==> src/rtl/simmem_rsp_bank_inorder.sv <==
// Response bank with per-ID in-order release: slots are reserved, filled by the
// memory side, then handed back to the requester in reservation order per ID.
module simmem_rsp_bank_inorder #(
    parameter int NumIds   = 4,
    parameter int Capacity = 8,
    parameter int DataW    = 16,
    localparam int IdW     = $clog2(NumIds),
    localparam int AddrW   = $clog2(Capacity),
    localparam int TktW    = AddrW + 1
) (
    input  logic                clk_i,
    input  logic                rst_ni,
    input  logic                rsv_valid_i,
    output logic                rsv_ready_o,
    input  logic [IdW-1:0]      rsv_id_i,
    output logic [AddrW-1:0]    rsv_iid_o,
    input  logic                in_rsp_valid_i,
    output logic                in_rsp_ready_o,
    input  logic [IdW-1:0]      in_rsp_id_i,
    input  logic [DataW-1:0]    in_rsp_data_i,
    input  logic [Capacity-1:0] release_en_i,
    output logic                out_rsp_valid_o,
    input  logic                out_rsp_ready_i,
    output logic [IdW-1:0]      out_rsp_id_o,
    output logic [DataW-1:0]    out_rsp_data_o,
    output logic [Capacity-1:0] released_addr_onehot_o,
    output logic [AddrW:0]      occupancy_o
);

    typedef enum logic [1:0] {
        SlotFree,
        SlotReserved,
        SlotFilled
    } slot_state_e;

    slot_state_e      state_q   [Capacity];
    slot_state_e      state_d   [Capacity];
    logic [IdW-1:0]   slot_id_q [Capacity];
    logic [TktW-1:0]  slot_tkt_q[Capacity];
    logic [DataW-1:0] slot_data_q[Capacity];

    logic [TktW-1:0]  rsv_tkt_q [NumIds];
    logic [TktW-1:0]  fill_tkt_q[NumIds];
    logic [TktW-1:0]  rel_tkt_q [NumIds];

    logic [AddrW:0]   occupancy_q;
    logic [AddrW-1:0] fill_idx;
    logic [AddrW-1:0] out_idx;
    logic             rsv_hs;
    logic             in_hs;
    logic             out_hs;

    // Slot selection: every decision looks only at registered slot state, so a
    // slot changing state this cycle cannot be picked again until the next one.
    always_comb begin
        rsv_ready_o     = 1'b0;
        rsv_iid_o       = '0;
        in_rsp_ready_o  = 1'b0;
        fill_idx        = '0;
        out_rsp_valid_o = 1'b0;
        out_idx         = '0;
        for (int i = Capacity - 1; i >= 0; i--) begin
            if (state_q[i] == SlotFree) begin
                rsv_ready_o = 1'b1;
                rsv_iid_o   = AddrW'(i);
            end
            if (state_q[i] == SlotReserved && slot_id_q[i] == in_rsp_id_i &&
                slot_tkt_q[i] == fill_tkt_q[in_rsp_id_i]) begin
                in_rsp_ready_o = 1'b1;
                fill_idx       = AddrW'(i);
            end
            if (state_q[i] == SlotFilled && release_en_i[i] &&
                slot_tkt_q[i] == rel_tkt_q[slot_id_q[i]]) begin
                out_rsp_valid_o = 1'b1;
                out_idx         = AddrW'(i);
            end
        end
    end

    assign rsv_hs = rsv_valid_i & rsv_ready_o;
    assign in_hs  = in_rsp_valid_i & in_rsp_ready_o;
    assign out_hs = out_rsp_valid_o & out_rsp_ready_i;

    always_comb begin
        out_rsp_id_o           = '0;
        out_rsp_data_o         = '0;
        released_addr_onehot_o = '0;
        if (out_rsp_valid_o) begin
            out_rsp_id_o   = slot_id_q[out_idx];
            out_rsp_data_o = slot_data_q[out_idx];
        end
        if (out_hs) begin
            released_addr_onehot_o[out_idx] = 1'b1;
        end
    end

    // The three handshakes always target slots in different states, so they
    // never collide on the same slot.
    always_comb begin
        for (int i = 0; i < Capacity; i++) begin
            state_d[i] = state_q[i];
        end
        if (rsv_hs) state_d[rsv_iid_o] = SlotReserved;
        if (in_hs)  state_d[fill_idx]  = SlotFilled;
        if (out_hs) state_d[out_idx]   = SlotFree;
    end

    always_ff @(posedge clk_i or negedge rst_ni) begin
        if (!rst_ni) begin
            for (int i = 0; i < Capacity; i++) begin
                state_q[i] <= SlotFree;
            end
        end else begin
            for (int i = 0; i < Capacity; i++) begin
                state_q[i] <= state_d[i];
            end
        end
    end

    always_ff @(posedge clk_i or negedge rst_ni) begin
        if (!rst_ni) begin
            for (int i = 0; i < Capacity; i++) begin
                slot_id_q[i]   <= '0;
                slot_tkt_q[i]  <= '0;
                slot_data_q[i] <= '0;
            end
            for (int k = 0; k < NumIds; k++) begin
                rsv_tkt_q[k]  <= '0;
                fill_tkt_q[k] <= '0;
                rel_tkt_q[k]  <= '0;
            end
            occupancy_q <= '0;
        end else begin
            if (rsv_hs) begin
                slot_id_q[rsv_iid_o]  <= rsv_id_i;
                slot_tkt_q[rsv_iid_o] <= rsv_tkt_q[rsv_id_i];
                rsv_tkt_q[rsv_id_i]   <= rsv_tkt_q[rsv_id_i] + TktW'(1);
            end
            if (in_hs) begin
                slot_data_q[fill_idx]   <= in_rsp_data_i;
                fill_tkt_q[in_rsp_id_i] <= fill_tkt_q[in_rsp_id_i] + TktW'(1);
            end
            if (out_hs) begin
                rel_tkt_q[out_rsp_id_o] <= rel_tkt_q[out_rsp_id_o] + TktW'(1);
            end
            case ({rsv_hs, out_hs})
                2'b10:   occupancy_q <= occupancy_q + (AddrW + 1)'(1);
                2'b01:   occupancy_q <= occupancy_q - (AddrW + 1)'(1);
                default: occupancy_q <= occupancy_q;
            endcase
        end
    end

    assign occupancy_o = occupancy_q;

endmodule
==> config.mk <==
export PLATFORM = ihp-sg13g2
export DESIGN_NAME = simmem_rsp_bank_inorder
export DESIGN_NICKNAME = d
export VERILOG_FILES = /design/src/rtl/simmem_rsp_bank_inorder.sv
export SDC_FILE = /design/constraint.sdc
export NUM_CORES = 1
export LEC_CHECK = 0
export BUFFER_PORTS_ARGS = -buffer_cell sg13g2_buf_4
export CORE_ASPECT_RATIO = 1.1
export CORE_UTILIZATION = 55
export DETAILED_ROUTE_END_ITERATION = 6
export PLACE_DENSITY_LB_ADDON = 0.05
export SLEW_MARGIN = 20
export SYNTH_ARGS = -nofsm -noshare
export SYNTH_HDL_FRONTEND = slang
export SYNTH_SLANG_ARGS = --single-unit
==> constraint.sdc <==
create_clock -name clk_i -period 8.3 [get_ports clk_i]
set_clock_uncertainty 0.2 [all_clocks]
set_input_delay 0.415 -clock clk_i [delete_from_list [all_inputs] [get_ports clk_i]]
set_output_delay 0.415 -clock clk_i [all_outputs]
set_load 0.02 [all_outputs]
==> flow_summary.ini, run 1 <==
[synth]
synth_top_cell_area_share_pct = 48.3
yosysSeqAreaShare_pct = 48.3
synth.largest_area_cell = dfrbpq_1
ys_warn_count = 1
synthTopCellsByArea = dfrbpq_1 (48%), mux2_1 (15%), mux4_1 (5.9%)
syn_inst = 1239
syn-cell-area_um2 = 24700
synth_cell_types = 34
synthesis.nets = 1272
yosys_register_bits = 244
avgSynthCellArea_um2 = 20.0
synth_flop_cell = dfrbpq_1

[cts]
htreeDepth = 3
cts_tree = built
clk_latency_ns = 0.30
cts_sinks = 244
cts_setup_buffers = 0
cts.clk_slew.worst_paths_ns = 0.03
hold_buffers = 0
clockBufferDepth = 3
ctsResizeCount = 0
cts_buffers = 40
cts_root_buffer = buf_8

[setup_path]
crit_fanout = 8
critical_path_class = reg -> reg
path_cells = buf_1 -> mux4_1 -> xnor2_1 -> and4_1 -> and2_1 -> o21ai_1 -> a221oi_1 -> buf_1 -> nor4_2 -> a21oi_1 -> mux2_1 -> a221oi_1 -> buf_1 -> buf_1 -> a221oi_1 -> nand3b_1
crit_required_ns = 8.26
cpMostUsedCell = buf_1
cp-start-kind = flop
critPathSlowestCell = a221oi_1
cpPeakStageDelay_ns = 0.46
arrival_ns = 4.01
endpoint_kind = flop

[power]
pwr-share-seq_pct = 49.0
cellPowerDensity_nw_per_um2 = 195
p_clk_share_pct = 18.9
switching_share_pct = 28.0
ir_worst_vdd_mv = 3.54
p_leak_nw = 1270
power.internal_w = 0.00378
comb_power_share_pct = 32.1
p_switching_w = 0.00147

[timing]
max_slew_margin_pct = 72.5
rsz0062_at_grt = no
setup_viol = 0
hold_viol = 0
layout_setup_ws_ns = 4.25
drv_fanout = 0
max_freq_mhz = 247
worstMarginPinSlew_ns = 0.690
slew_viol_final = 0
post-route-min-period_ns = 4.05
tns_ns = 0
post-route-period-util_pct = 48.8

[global_routing]
antenna_found_initial = 0
grt_pass1_vias = 10100
grt_max_degree = 9
grt_usage_pct = 10.9
overflow = 0
grt_pass1_wl_mm = 76.6

[placement]
portBuffers = 68
place_area_um2 = 25300
hpwl_mm = 38.5
place_ws_ns = 4.38
place_congestion = 0.492

[cells_and_area]
final_common_cell = dfrbpq_1
n_antenna_cell = 0
stdcell_area_um2 = 26900
drive_above_1_share_pct = 8.94
mostFrequentLayoutCells = dfrbpq_1 (244), mux2_1 (205), buf_1 (120)
finalNetCount = 1353
area_growth_pct = 8.92
fillCellCount = 2144

[die]
n_tap_cell = 0
dieArea_um2 = 61100
initial_core_util_pct = 56.0
ioPinCount = 69
core-area_um2 = 44200
die_h_um = 257
fp.dieW_um = 237
fp-row-count = 58

[drt]
drt-total-wl_mm = 50.7
drtIter0Drc = 586
dr.pass1.iters = 4
wl_per_cell_um = 38.4
drtAntennaViolNets = 0
via_count = 9745
drc = 0
viasPerCell = 7.38

[hold_path]
hp-class = reg -> reg

[run]
max_cap_violations = 0

[status]
status = complete, no violations
flip-flops by register name, indices dropped and copies added (netlist names):
register,count
slot_tkt_q,32
state_q,16
slot_id_q,16
fill_tkt_q,16
slot_data_q,128
rel_tkt_q,16
rsv_tkt_q,16
occupancy_o,4
layer usage:
metal	up-vias	wire, µm	GRT usage [%]
Metal4	3	2190	0.509
Metal1	4803	-	-
Metal3	270	22300	17.0
Metal5	-	46	0
Metal2	4669	26200	27.3
cells by family (layout without fill, tap and decap cells):
group                     after synthesis  in the layout  share of synthesized area [%]
AOI/OAI and AO/OA                     174            174                           8.17
buffers and inverters                 216            297                           6.84
xor gates and xnor gates               96             96                           5.63
and+or+nand+nor                       266            266                           10.1
muxes                                 243            243                           20.9
DFF                                   244            244                           48.3
area by class of cell:
cell class	instances	area (µm²)	area share (%)
sequential	244	12000	44.4
multi-input combinational	779	11100	41.2
clock inverter	1	10.9	0.0404
timing repair buffer	188	1860	6.90
clock buffer	41	1660	6.18
inverter	67	365	1.35
critical path, delay by kind of cell (launching register included):
family,cells,cell delay [ns]
AO/OA/AOI/OAI,5,1.37
buffers and inverters,4,0.92
AND/OR/NAND/NOR,4,0.62
multiplexers,2,0.47
flip-flops,1,0.23
XOR/XNOR,1,0.10
power groups by stage:
stage	combinational, W	sequential (W)	clock, W
after floorplan	0.00141	0.00241	0
after global placement	0.00165	0.00258	0
after detailed placement	0.00166	0.00259	0
after CTS	0.00167	0.00257	0.000990
after global routing	0.00182	0.00262	0.00103
final	0.00168	0.00257	0.000989
per-stage QoR:
stage	std cells	utilization [%]	power, W	hold WS [ns]
5_1_grt	1320	60.9	0.00547	0.0956
4_1_cts	1320	60.9	0.00524	0.0814
2_1_floorplan	1239	-	0.00382	0.0622
3_3_place_gp	1278	57.2	0.00423	0.0736
3_5_place_dp	1278	57.2	0.00425	0.0801
6_report	1320	60.9	0.00524	0.0786
worst paths after layout:
path	startpoint	to	slack, ns	depth (start not counted)
max in group asynchronous	rst_ni	slot_data_q[42]$_DFFE_PN0P_	6.34	7
min	occupancy_o[3]$_DFFE_PN0P_	occupancy_o[3]$_DFFE_PN0P_	0.08	1
min in group asynchronous	rst_ni	rel_tkt_q[0]$_DFFE_PN0P_	0.13	1
min reg2reg	occupancy_o[3]$_DFFE_PN0P_	occupancy_o[3]$_DFFE_PN0P_	0.08	1
max	rel_tkt_q[7]$_DFFE_PN0P_	rel_tkt_q[6]$_DFFE_PN0P_	4.25	16
max reg2reg	rel_tkt_q[7]$_DFFE_PN0P_	rel_tkt_q[6]$_DFFE_PN0P_	4.25	16
synth_stat cells, types with 26 or more instances:
cell      instances
mux2_1          205
xor2_1           41
xnor2_1          55
a21oi_1          26
a22oi_1          44
nand3_1          30
inv_1            67
nor2_1           46
mux4_1           38
o21ai_1          33
nand2_1          43
nor2b_1          26
dfrbpq_1        244
buf_1           103
a221oi_1         58
(Power assumes the default switching activity.)
==> inputs of run 2 (changes only) <==
==> constraint.sdc (replaced) <==
create_clock -name clk_i -period 3.2 [get_ports clk_i]
set_clock_uncertainty 0.2 [all_clocks]
set_input_delay 0.16 -clock clk_i [delete_from_list [all_inputs] [get_ports clk_i]]
set_output_delay 0.16 -clock clk_i [all_outputs]
set_load 0.02 [all_outputs]
==> flow_summary.ini, run 2 (synthesis gave the netlist of run 1 again) <==
[global_routing]
antenna_found_initial = 0
grt_max_degree = 9
grt_pass1_vias = 10400
grt_usage_pct = 11.3
grt_pass1_wl_mm = 78.4
overflow = 0

[status]
status = complete, no violations

[timing]
setup_viol = 0
worstMarginPinSlew_ns = 0.647
post-route-min-period_ns = 3.07
slew_viol_final = 0
whs_ns = 0.00378
post-route-period-util_pct = 95.9
max_slew_margin_pct = 74.2
hold_viol = 0
drv_fanout = 0
max_freq_mhz = 326
layout_setup_ws_ns = 0.131

[cts]
cts_root_buffer = buf_8
clockBufferDepth = 3
clk_latency_ns = 0.30
htreeDepth = 3
cts_sinks = 244
cts_tree = built
cts.clk_slew.worst_paths_ns = 0.02
cts_buffers = 40

[die]
die_h_um = 257
dieArea_um2 = 61100
initial_core_util_pct = 56.0
fp.dieW_um = 237
ioPinCount = 69
n_tap_cell = 0
core-area_um2 = 44200
fp-row-count = 58

[hold_path]
whs_endpoint = state_q[13]$_DFF_PN0_
holdCritStartpoint = out_rsp_ready_i
hold_depth = 3
hp-class = in -> reg

[run]
max_cap_violations = 0

[cells_and_area]
final_common_cell = dfrbpq_1
n_antenna_cell = 0
reg.largest.list = slot_data_q: 128 flops, slot_tkt_q: 32 flops
fin_cells = 1412
finalNetCount = 1445
regMostFlops = slot_data_q
largest_reg_flops = 128
area_growth_pct = 12.9
drive_above_1_share_pct = 11.6
mostFrequentLayoutCells = dfrbpq_1 (237), mux2_1 (205), buf_1 (159)

[placement]
dp.cells = 1348
place_ws_ns = 0.136
hpwl_mm = 40.1
portBuffers = 68
place_congestion = 0.537

[setup_path]
r2r-start = rel_tkt_q[9]$_DFFE_PN0P_
reg2reg_to = rel_tkt_q[5]$_DFFE_PN0P_
rr_worst_depth = 16
path_cells = buf_1 -> mux4_1 -> xor2_1 -> nor4_2 -> a22oi_1 -> and2_2 -> buf_2 -> and2_1 -> buf_2 -> inv_1 -> nand2_1 -> buf_1 -> nor4_1 -> buf_1 -> buf_4
endpoint_kind = output port
arrival_ns = 2.71
r2r_setup_slack_ns = 0.19
critical_path_class = reg -> out
critPathSlowestCell = dfrbpq_1
crit_fanout = 8
cpMostUsedCell = buf_1
cp-start-kind = flop
crit_required_ns = 2.84
cpPeakStageDelay_ns = 0.28

[drt]
wl_per_cell_um = 37.2
drtAntennaViolNets = 0
drtIter0Drc = 666
viasPerCell = 7.23
via_count = 10200
drt-total-wl_mm = 52.5
drc = 0
dr.pass1.iters = 5

[power]
ir_worst_vdd_mv = 6.01
p_leak_nw = 1220
cellPowerDensity_nw_per_um2 = 491
-- run 2: per-stage QoR --
step	total power [W]	setup TNS [ns]	cell area (µm²)	util, %
finish	0.0137	0	27900	63.2
global route	0.0143	-0.0303	27900	63.2
CTS	0.0137	0	27900	63.0
detailed placement	0.0111	0	25900	58.6
global placement	0.0110	0	25900	58.6
floorplan	0.00992	0	24700	-
-- run 2: routing by layer --
layer   global-route usage, %  up-vias  wire length [µm]
Metal5                      0        -                39
Metal4                  0.720        8              2740
Metal3                   17.7      350             22700
Metal2                   27.6     4856             27100
Metal1                      -     5000                 -
-- run 2: worst max path at each step --
stage	from	end	slack (ns)
5_1_grt	slot_id_q[2]$_DFFE_PN0P_	out_rsp_data_o[9]	-0.01
4_1_cts	slot_id_q[4]$_DFFE_PN0P_	out_rsp_data_o[5]	0.002
3_5_place_dp	slot_id_q[2]$_DFFE_PN0P_	rel_tkt_q[1]$_DFFE_PN0P_	0.14
2_1_floorplan	slot_id_q[12]$_DFFE_PN0P_	rel_tkt_q[10]$_DFFE_PN0P_	0.57
3_3_place_gp	rel_tkt_q[7]$_DFFE_PN0P_	rel_tkt_q[5]$_DFFE_PN0P_	0.20
6_report	rel_tkt_q[9]$_DFFE_PN0P_	released_addr_onehot_o[3]	0.13
-- run 2: cell type report --
cell class              count  area, µm²
clock buffers              41       1660
clock inverters             1       10.9
fillers                  2103      16300
inverters                  67        365
multi-input cells         779      11100
flip-flops and latches    244      12000
repair buffers            280       2820
-- run 2: what timing repair did --
item                                    CTS  global route
hold endpoints to repair                130             0
setup buffers                             0             5
pin swaps                                 0             4
resized for setup                         2            13
hold buffers                             17             0
endpoints found under the setup margin    5            30
-- run 2: worst max-delay path, delay by kind of cell, from the launching register on --
family	cells	cell delay, ns
AO/OA/AOI/OAI	1	0.18
buffers and inverters	7	0.93
multiplexers	1	0.20
flip-flops	1	0.28
AND/OR/NAND/NOR	5	0.69
XOR/XNOR	1	0.11
-- run 2: power breakdown --
part,switching (W),internal [W],total (W)
logic,0.00217,0.00239,0.00456
clock network,0.000897,0.00166,0.00256
registers,0.000800,0.00579,0.00659
total,0.00387,0.00984,0.0137
==> inputs of run 3 (changes only) <==
--- a/config.mk
+++ b/config.mk
@@ -9,7 +9,9 @@
 export CORE_ASPECT_RATIO = 1.1
 export CORE_UTILIZATION = 55
 export DETAILED_ROUTE_END_ITERATION = 6
+export MAX_ROUTING_LAYER = Metal4
 export PLACE_DENSITY_LB_ADDON = 0.05
+export SKIP_LAST_GASP = 1
 export SLEW_MARGIN = 20
 export SYNTH_ARGS = -nofsm -noshare
 export SYNTH_HDL_FRONTEND = slang
==> flow_summary.ini, run 3 (synthesis gave the netlist of run 1 again) <==
[timing]
max_slew_margin_pct = 73.8
drv_fanout = 0
hold_viol = 0
worstMarginPinSlew_ns = 0.657
post-route-period-util_pct = 95.7
max_freq_mhz = 327
setup_viol = 0
slew_viol_final = 0
post-route-min-period_ns = 3.06
tns_ns = 0

[cells_and_area]
fin_cells = 1412
drive_above_1_share_pct = 11.6
fillCellCount = 2103
largest_reg_flops = 128
seq_area_um2 = 12000
finalNetCount = 1445
reg.largest.list = slot_data_q: 128 flops, slot_tkt_q: 32 flops
stdcell_area_um2 = 27900
final_common_cell = dfrbpq_1
area_growth_pct = 12.9
multi_input_area_um2 = 11100
n_antenna_cell = 0
regMostFlops = slot_data_q
mostFrequentLayoutCells = dfrbpq_1 (237), mux2_1 (205), buf_1 (159)

[setup_path]
rr_worst_depth = 15
crit_start = rel_tkt_q[9]$_DFFE_PN0P_
endpoint_kind = output port
cp-start-kind = flop
r2r_setup_slack_ns = 0.19
critical_path_class = reg -> out
arrival_ns = 2.70
crit_fanout = 8
crit_required_ns = 2.84
r2r-start = rel_tkt_q[9]$_DFFE_PN0P_

[cts]
cts.clk_slew.worst_paths_ns = 0.02
cts_tree = built
clockBufferDepth = 3
cts_root_buffer = buf_8
cts_buffers = 40
clk_latency_ns = 0.30
cts_sinks = 244
htreeDepth = 3

[run]
max_cap_violations = 0

[die]
n_tap_cell = 0
fp-row-count = 58
die_h_um = 257
fp.dieW_um = 237
ioPinCount = 69
initial_core_util_pct = 56.0
dieArea_um2 = 61100
core-area_um2 = 44200

[placement]
portBuffers = 68
hpwl_mm = 40.1
place_congestion = 0.666
dp.cells = 1348
place_area_um2 = 25900

[drt]
viasPerCell = 7.21
via_count = 10200
drtAntennaViolNets = 0
drt-total-wl_mm = 52.6
wl_per_cell_um = 37.2
drtIter0Drc = 692
drc = 0
dr.pass1.iters = 4

[global_routing]
overflow = 0
grt_pass1_vias = 10600
grt_usage_pct = 15.5
antenna_found_initial = 0
grt_pass1_wl_mm = 78.4
grt_max_degree = 9

[hold_path]
hp-class = in -> reg
hold_depth = 3
holdCritStartpoint = out_rsp_ready_i

[power]
p_leak_nw = 1220
cellPowerDensity_nw_per_um2 = 491
ir_worst_vdd_mv = 5.97

[status]
status = complete, no violations
## run 3: critical path, cell delays in order (launching register included)
cell and delay [ns]:
dfrbpq_1 0.28, buf_1 0.13, mux4_1 0.20, xor2_1 0.11
nor4_2 0.19, a22oi_1 0.18, and2_2 0.15, buf_2 0.15
and2_1 0.11, buf_2 0.12, inv_1 0.07, nand2_1 0.10
buf_1 0.15, nor4_1 0.14, buf_1 0.18, buf_4 0.14
## run 3: routing by layer
layer | wire (µm) | up-vias | GRT usage (%)
Metal1 | - | 4993 | -
Metal2 | 27300 | 4859 | 27.5
Metal3 | 22800 | 331 | 17.7
Metal4 | 2540 | 0 | 0.720
Metal5 | 0 | - | -
## run 3: cell type report
cell class	instances	share of cell area, %
Clock inverter	1	0.0390
Sequential cell	244	42.8
Multi-Input combinational cell	779	39.8
Clock buffer	41	5.96
Inverter	67	1.31
Timing Repair Buffer	280	10.1
## run 3: through the flow
stage | total power, W | worst slack [ns] | util [%] | hold slack (ns)
after floorplan | 0.00992 | 0.567 | - | 0.0570
after global placement | 0.0110 | 0.204 | 58.6 | 0.0735
after detailed placement | 0.0111 | 0.136 | 58.6 | 0.0821
after CTS | 0.0137 | 0.00227 | 63.0 | 0.00852
after global routing | 0.0143 | -0.0113 | 63.2 | 0.00365
final | 0.0137 | 0.139 | 63.2 | 0.0101
## run 3: repair_timing
item / CTS / global route
pin swaps: 0 / 4
cloned: 0 / 0
setup buffers: 0 / 5
setup endpoints to repair: 5 / 30
hold endpoints to repair: 130 / 0
hold buffers: 17 / 0
gates resized for setup: 2 / 13
## run 3: worst paths after layout
kind                                               endpoint
worst min-delay path                  state_q[13]$_DFF_PN0_
worst max-delay path              released_addr_onehot_o[3]
worst min register to register   occupancy_o[3]$_DFFE_PN0P_
worst max register to register     rel_tkt_q[1]$_DFFE_PN0P_
max in group asynchronous        slot_tkt_q[24]$_DFFE_PN0P_
min in group asynchronous       slot_data_q[84]$_DFFE_PN0P_
## run 3: power breakdown
| group | internal (W) | switching, W |
|---|---|---|
| logic | 0.00239 | 0.00218 |
| clock network | 0.00166 | 0.000899 |
| registers | 0.00579 | 0.000803 |
